### config.mk
export PLATFORM = asap7
export DESIGN_NAME = dram_cache_miss_handler
export DESIGN_NICKNAME = d
export VERILOG_FILES = /design/src/rtl/dram_cache_miss_handler.sv
export SDC_FILE = /design/constraint.sdc
export NUM_CORES = 1
export LEC_CHECK = 0
export BUFFER_PORTS_ARGS = -buffer_cell BUFx2_ASAP7_75t_R
export CAP_MARGIN = 20
export CORE_UTILIZATION = 45
export CORNER = BC
export CTS_BUF_LIST = BUFx8_ASAP7_75t_R
export DETAILED_ROUTE_END_ITERATION = 12
export PLACE_DENSITY = 0.64
export SYNTH_ARGS = -nofsm -noshare
export SYNTH_HDL_FRONTEND = slang
export SYNTH_SLANG_ARGS = --single-unit
### constraint.sdc
# times in ps, capacitances in fF
create_clock -name clk -period 355 [get_ports clk]
set_input_delay 53.25 -clock clk [delete_from_list [all_inputs] [get_ports clk]]
set_output_delay 53.25 -clock clk [all_outputs]
set_load 2 [all_outputs]
### src/rtl/dram_cache_miss_handler.sv
`default_nettype none
// ============================================================================
// Module   : dram_cache_miss_handler
// Purpose  : Returns read-hit data and write acks, tracks read misses in an
//            MSHR file, fetches lines from backing memory and emits fills.
// Revision : 1.0 - initial release
// ============================================================================
module dram_cache_miss_handler #(
    parameter int ADDR_WIDTH = 64,
    parameter int ID_WIDTH   = 16,
    parameter int LINE_WIDTH = 72,
    parameter int MSHR_DEPTH = 4,
    parameter int MID_WIDTH  = $clog2(MSHR_DEPTH)
) (
    input  logic                  clk,
    input  logic                  rst,
    input  logic                  res_valid_i,
    output logic                  res_ready_o,
    input  logic                  res_write_i,
    input  logic                  res_hit_i,
    input  logic [ID_WIDTH-1:0]   res_id_i,
    input  logic [ADDR_WIDTH-1:0] res_addr_i,
    input  logic [LINE_WIDTH-1:0] res_data_i,
    output logic [ID_WIDTH-1:0]   rid_o,
    output logic [LINE_WIDTH-1:0] rdata_o,
    output logic                  rvalid_o,
    input  logic                  rready_i,
    output logic [ID_WIDTH-1:0]   bid_o,
    output logic                  bvalid_o,
    input  logic                  bready_i,
    output logic [MID_WIDTH-1:0]  mem_arid_o,
    output logic [ADDR_WIDTH-1:0] mem_araddr_o,
    output logic                  mem_arvalid_o,
    input  logic                  mem_arready_i,
    input  logic [MID_WIDTH-1:0]  mem_rid_i,
    input  logic [LINE_WIDTH-1:0] mem_rdata_i,
    input  logic                  mem_rvalid_i,
    output logic                  mem_rready_o,
    output logic                  fill_valid_o,
    output logic [ADDR_WIDTH-1:0] fill_addr_o,
    output logic [LINE_WIDTH-1:0] fill_data_o,
    output logic                  err_o
);

    typedef enum logic [1:0] {
        ST_FREE    = 2'd0,
        ST_PEND_AR = 2'd1,
        ST_WAIT_R  = 2'd2
    } mshr_state_t;

    mshr_state_t           r_state [MSHR_DEPTH];
    logic [ID_WIDTH-1:0]   r_id    [MSHR_DEPTH];
    logic [ADDR_WIDTH-1:0] r_addr  [MSHR_DEPTH];

    logic                  r_rvalid;
    logic [ID_WIDTH-1:0]   r_rid;
    logic [LINE_WIDTH-1:0] r_rdata;
    logic                  r_bvalid;
    logic [ID_WIDTH-1:0]   r_bid;
    logic                  r_arvalid;
    logic [MID_WIDTH-1:0]  r_arid;
    logic [ADDR_WIDTH-1:0] r_araddr;
    logic                  r_fill_valid;
    logic [ADDR_WIDTH-1:0] r_fill_addr;
    logic [LINE_WIDTH-1:0] r_fill_data;
    logic                  r_err;

    logic                  w_free_any;
    logic [MID_WIDTH-1:0]  w_free_idx;
    logic                  w_pend_any;
    logic [MID_WIDTH-1:0]  w_pend_idx;
    logic                  w_rfree;
    logic                  w_bfree;
    logic                  w_mem_rready;
    logic                  w_mem_hs;
    logic                  w_ret_ok;
    logic                  w_res_ready;
    logic                  w_acc;
    logic                  w_acc_hit;
    logic                  w_acc_miss;
    logic                  w_acc_wr;
    logic                  w_ar_load;

    // Descending scan leaves the lowest matching index as the winner.
    always_comb begin
        w_free_any = 1'b0;
        w_free_idx = '0;
        w_pend_any = 1'b0;
        w_pend_idx = '0;
        for (int i = MSHR_DEPTH - 1; i >= 0; i--) begin
            if (r_state[i] == ST_FREE) begin
                w_free_any = 1'b1;
                w_free_idx = MID_WIDTH'(i);
            end
            if (r_state[i] == ST_PEND_AR) begin
                w_pend_any = 1'b1;
                w_pend_idx = MID_WIDTH'(i);
            end
        end
    end

    assign w_rfree      = !r_rvalid | rready_i;
    assign w_bfree      = !r_bvalid | bready_i;
    assign w_mem_rready = w_rfree & !rst;
    assign w_mem_hs     = mem_rvalid_i & w_mem_rready;
    assign w_ret_ok     = w_mem_hs & (r_state[mem_rid_i] == ST_WAIT_R);

    // A pending memory return owns the R slot, so read hits yield to it.
    always_comb begin
        w_res_ready = 1'b0;
        if (!rst) begin
            if (res_write_i)
                w_res_ready = w_bfree;
            else if (res_hit_i)
                w_res_ready = w_rfree & !mem_rvalid_i;
            else
                w_res_ready = w_free_any;
        end
    end

    assign w_acc      = res_valid_i & w_res_ready;
    assign w_acc_wr   = w_acc & res_write_i;
    assign w_acc_hit  = w_acc & !res_write_i & res_hit_i;
    assign w_acc_miss = w_acc & !res_write_i & !res_hit_i;
    assign w_ar_load  = (!r_arvalid | mem_arready_i) & w_pend_any;

    always_ff @(posedge clk) begin
        if (rst) begin
            for (int i = 0; i < MSHR_DEPTH; i++) begin
                r_state[i] <= ST_FREE;
                r_id[i]    <= '0;
                r_addr[i]  <= '0;
            end
            r_rvalid     <= 1'b0;
            r_rid        <= '0;
            r_rdata      <= '0;
            r_bvalid     <= 1'b0;
            r_bid        <= '0;
            r_arvalid    <= 1'b0;
            r_arid       <= '0;
            r_araddr     <= '0;
            r_fill_valid <= 1'b0;
            r_fill_addr  <= '0;
            r_fill_data  <= '0;
            r_err        <= 1'b0;
        end else begin
            // Allocation, AR issue and return act on entries in distinct states.
            if (w_acc_miss) begin
                r_state[w_free_idx] <= ST_PEND_AR;
                r_id[w_free_idx]    <= res_id_i;
                r_addr[w_free_idx]  <= res_addr_i;
            end

            if (w_ar_load) begin
                r_state[w_pend_idx] <= ST_WAIT_R;
                r_arvalid           <= 1'b1;
                r_arid              <= w_pend_idx;
                r_araddr            <= r_addr[w_pend_idx];
            end else if (mem_arready_i) begin
                r_arvalid <= 1'b0;
            end

            if (w_ret_ok)
                r_state[mem_rid_i] <= ST_FREE;

            if (w_mem_hs && !w_ret_ok)
                r_err <= 1'b1;

            if (w_ret_ok) begin
                r_rvalid <= 1'b1;
                r_rid    <= r_id[mem_rid_i];
                r_rdata  <= mem_rdata_i;
            end else if (w_acc_hit) begin
                r_rvalid <= 1'b1;
                r_rid    <= res_id_i;
                r_rdata  <= res_data_i;
            end else if (rready_i) begin
                r_rvalid <= 1'b0;
            end

            r_fill_valid <= w_ret_ok;
            if (w_ret_ok) begin
                r_fill_addr <= r_addr[mem_rid_i];
                r_fill_data <= mem_rdata_i;
            end

            if (w_acc_wr) begin
                r_bvalid <= 1'b1;
                r_bid    <= res_id_i;
            end else if (bready_i) begin
                r_bvalid <= 1'b0;
            end
        end
    end

    assign res_ready_o   = w_res_ready;
    assign mem_rready_o  = w_mem_rready;
    assign rvalid_o      = r_rvalid;
    assign rid_o         = r_rid;
    assign rdata_o       = r_rdata;
    assign bvalid_o      = r_bvalid;
    assign bid_o         = r_bid;
    assign mem_arvalid_o = r_arvalid;
    assign mem_arid_o    = r_arid;
    assign mem_araddr_o  = r_araddr;
    assign fill_valid_o  = r_fill_valid;
    assign fill_addr_o   = r_fill_addr;
    assign fill_data_o   = r_fill_data;
    assign err_o         = r_err;

endmodule
`default_nettype wire

==> results by group <==
CTS
  • Largest buffer count on any clock path: 3
  • H-tree depth: 3
  • Worst-skew pair later-pin latency: 72 ps
  • CTS tree: built
  • Inserted Clock Buffers: 79
  • Cell at the root of the clock tree: BUFx8
  • Number of cells upsized or downsized after cts: 0
  • Number of clock sinks: 639
  • Clock edge transition at the registers on the reported setup and hold paths: 12 ps

Timing
  • Number of failing setup endpoints in the final timing report: 0
  • Number of max-slew violations in the final report: 22
  • Headroom to the max-slew limit: -0.0822
  • Worst-margin pin slew: 346 ps
  • Total count of hold-check failures in the final report: 0
  • Post-route minimum period: 312 ps
  • Unrepaired setup endpoints after global routing: false
  • Sum of negative setup slack: 0 ps
  • Worst hold slack after final layout: 7.33 ps
  • Period utilisation layout: 0.880
  • Final setup skew: 5.37 ps
  • FMAX: 3.20 GHz

Setup path
  • CP Max Fanout: 41
  • Kind of critical path: flop to flop
  • Signal arrival time at the worst endpoint: 374 ps
  • Startpoint types: flop
  • CP endpoint kind: flop
  • Data required time at the worst endpoint: 416 ps

Cells and area
  • Layout Area Growth over Synthesis: 11.4%
  • Summed area of non-filler cells in the final layout: 556 µm²
  • Fill cell count: 5550
  • Diode count: 0
  • Most common cell after layout, fill and taps aside: BUFx2
  • Commonest cells after routing, fill and taps aside: BUFx2, DFFHQNx1, INVx1
  • Share of layout cells above drive strength 1: 0.426
  • # nets final: 4388

Route
  • DRT Wirelength: 14100 µm
  • Via count: 38200
  • Residual DRC count: 0
  • Average wire length per cell after detail routing: 3.12 µm
  • Detail-routed via count per cell: 8.47
  • DRT antenna net count: 0
  • First-pass iteration count of the detailed router: 4
  • Initial DRC count: 976

Yosys
  • Cell area after technology mapping: 499 µm²
  • Ys flop type: DFFHQNx1
  • Mean cell area of the mapped netlist: 0.134 µm²
  • Post-Syn Instances: 3716
  • Synthesized netlist net count: 3951
  • Count of different cell masters after synthesis: 36
  • Fraction of synthesized cell area taken by the top area cell type: 0.374
  • Cell taking the most area after synthesis: DFFHQNx1
  • Number of warnings issued by yosys: 1
  • Synth async-reset ratio: 0
  • Main area contributors after synthesis: DFFHQNx1, OA21x2, OAI21x1
  • Sequential element share of the synthesized area: 0.374
  • Post-synthesis sequential element count: 639

GRT
  • Global-route congestion overflow total: 0
  • Wire length of the first global-routing pass: 20200 µm
  • Largest net degree at the start of global routing: 116
  • Number of global-route vias before repair: 33000
  • GRT Overall Usage: 0.130

Pwr
  • Proportion of power drawn by flip-flops and latches: 0.488
  • Switching power: 1.50 mW
  • Internal power: 4.39 mW
  • Power density normalized to cell area: 10600 nW/µm²
  • Sw Share: 0.255
  • Fraction of power consumed by combinational cells: 0.125
  • Highest ir drop seen on vdd: 4.31 mV
  • Clk pwr share: 0.387
  • Leakage: 368 nW

Die
  • Area of the core region: 1100 µm²
  • Chip Height: 35.3 µm
  • Die W: 35.3 µm
  • IO Pins: 548
  • Initial core utilization: 0.452
  • Number of rows in the core area: 123
  • DIE AREA: 1250 µm²

Placed design
  • RePlAce Congestion: 0.576
  • HPWL after DPL: 8980 µm
  • Number of port buffers: 547
  • Cell area after placement: 529 µm²

Job
  • Max-cap viol count: 0

Outcome
  • Run status: finished, violations left
  • Violated checks: max-slew violations

Min path
  • Class of the most critical hold timing path: input port to flop
## state kept, by name, indices dropped and copies added, names as in the netlist
register	flops
rdata_o	72
rvalid_o	1
err_o	1
rid_o	16
r_state	8
bvalid_o	1
mem_arid_o	2
bid_o	16
r_addr	256
fill_valid_o	1
mem_araddr_o	64
mem_arvalid_o	1
r_id	64
fill_addr_o	64
fill_data_o	72
## through the flow
stage               total power [mW]  worst slack (ps)  cells  utilization
global placement                3.66              53.7   4267        0.479
global route                    6.02              39.7   4513        0.503
finish                          5.90              42.5   4513        0.503
detailed placement              3.66              50.3   4267        0.479
CTS                             5.90              52.8   4513        0.503
floorplan                       3.48               123   3716            -
## per-layer routing
metal  vias to the layer above  GRT usage  routed length [µm]
M7                           -          0                   0
M6                           0          0                   0
M5                           4     0.0261                 431
M4                         440     0.0460                1770
M3                        2620      0.256                6570
M2                       21200      0.309                5290
M1                       14000          -                   -
## worst max-delay path, cell delays in order, from the launching register on
cell and delay, ps:
DFFHQNx1 51, INVx1 24, OR3x1 32, AO21x2 35, BUFx6f 25, NAND3x2 66
AO31x2 29
## power groups by stage
stage                     logic (mW)  registers (mW)  clock network, mW
after floorplan                0.523            2.95                  0
after global placement         0.701            2.96                  0
after detailed placement       0.702            2.96                  0
after CTS                      0.732            2.88               2.29
after global routing           0.765            2.88               2.38
final                          0.738            2.88               2.28
## cell families after synthesis
logic type | after synthesis | synth area share
DFF | 639 | 0.374
and+or+nand+nor | 761 | 0.153
AOI/OAI and AO/OA | 1414 | 0.367
buffers and inverters | 902 | 0.107
## repair_timing
action | CTS | global route
setup buffers | 0 | 0
hold buffers | 113 | 0
hold endpoints to repair | 371 | 0
## synthesized netlist by cell type, drive strengths merged, types with 17 or more instances
| master | n |
|---|---|
| DFFHQN | 639 |
| INV | 498 |
| BUF | 404 |
| OA21 | 355 |
| OAI21 | 296 |
| OA211 | 247 |
| OR3 | 178 |
| OA31 | 125 |
| NAND2 | 120 |
| AO21 | 105 |
| NOR3 | 96 |
| AND2 | 83 |
| AND3 | 80 |
| AO221 | 80 |
| AND4 | 75 |
| OR2 | 71 |
| AOI221 | 65 |
| AOI21 | 64 |
| AOI211 | 53 |
| AND5 | 41 |
| AO31 | 17 |
## worst paths after layout
check                              startpoint            end  slack [ps]  cells after the start
worst min-delay path                      rst  r_state[3][1]           7                      2
worst min register to register  r_addr[2][59]  r_addr[2][59]          43                      2
worst max-delay path            r_state[1][0]       rid_o[0]          43                      6
worst max register to register  r_state[1][0]       rid_o[0]          43                      6
## final cells by class
| cell class | instances | area, µm² | share of cell area |
|---|---|---|---|
| Timing Repair Buffer | 760 | 60.2 | 0.108 |
| Inverter | 498 | 21.9 | 0.0394 |
| Multi-Input combinational cell | 2175 | 260 | 0.467 |
| Sequential cell | 639 | 186 | 0.335 |
| Tap cell | 308 | 8.98 | 0.0162 |
| Clock buffer | 96 | 16.8 | 0.0302 |
| Clock inverter | 37 | 1.94 | 0.00349 |
Power figures use the tool's default switching activity.
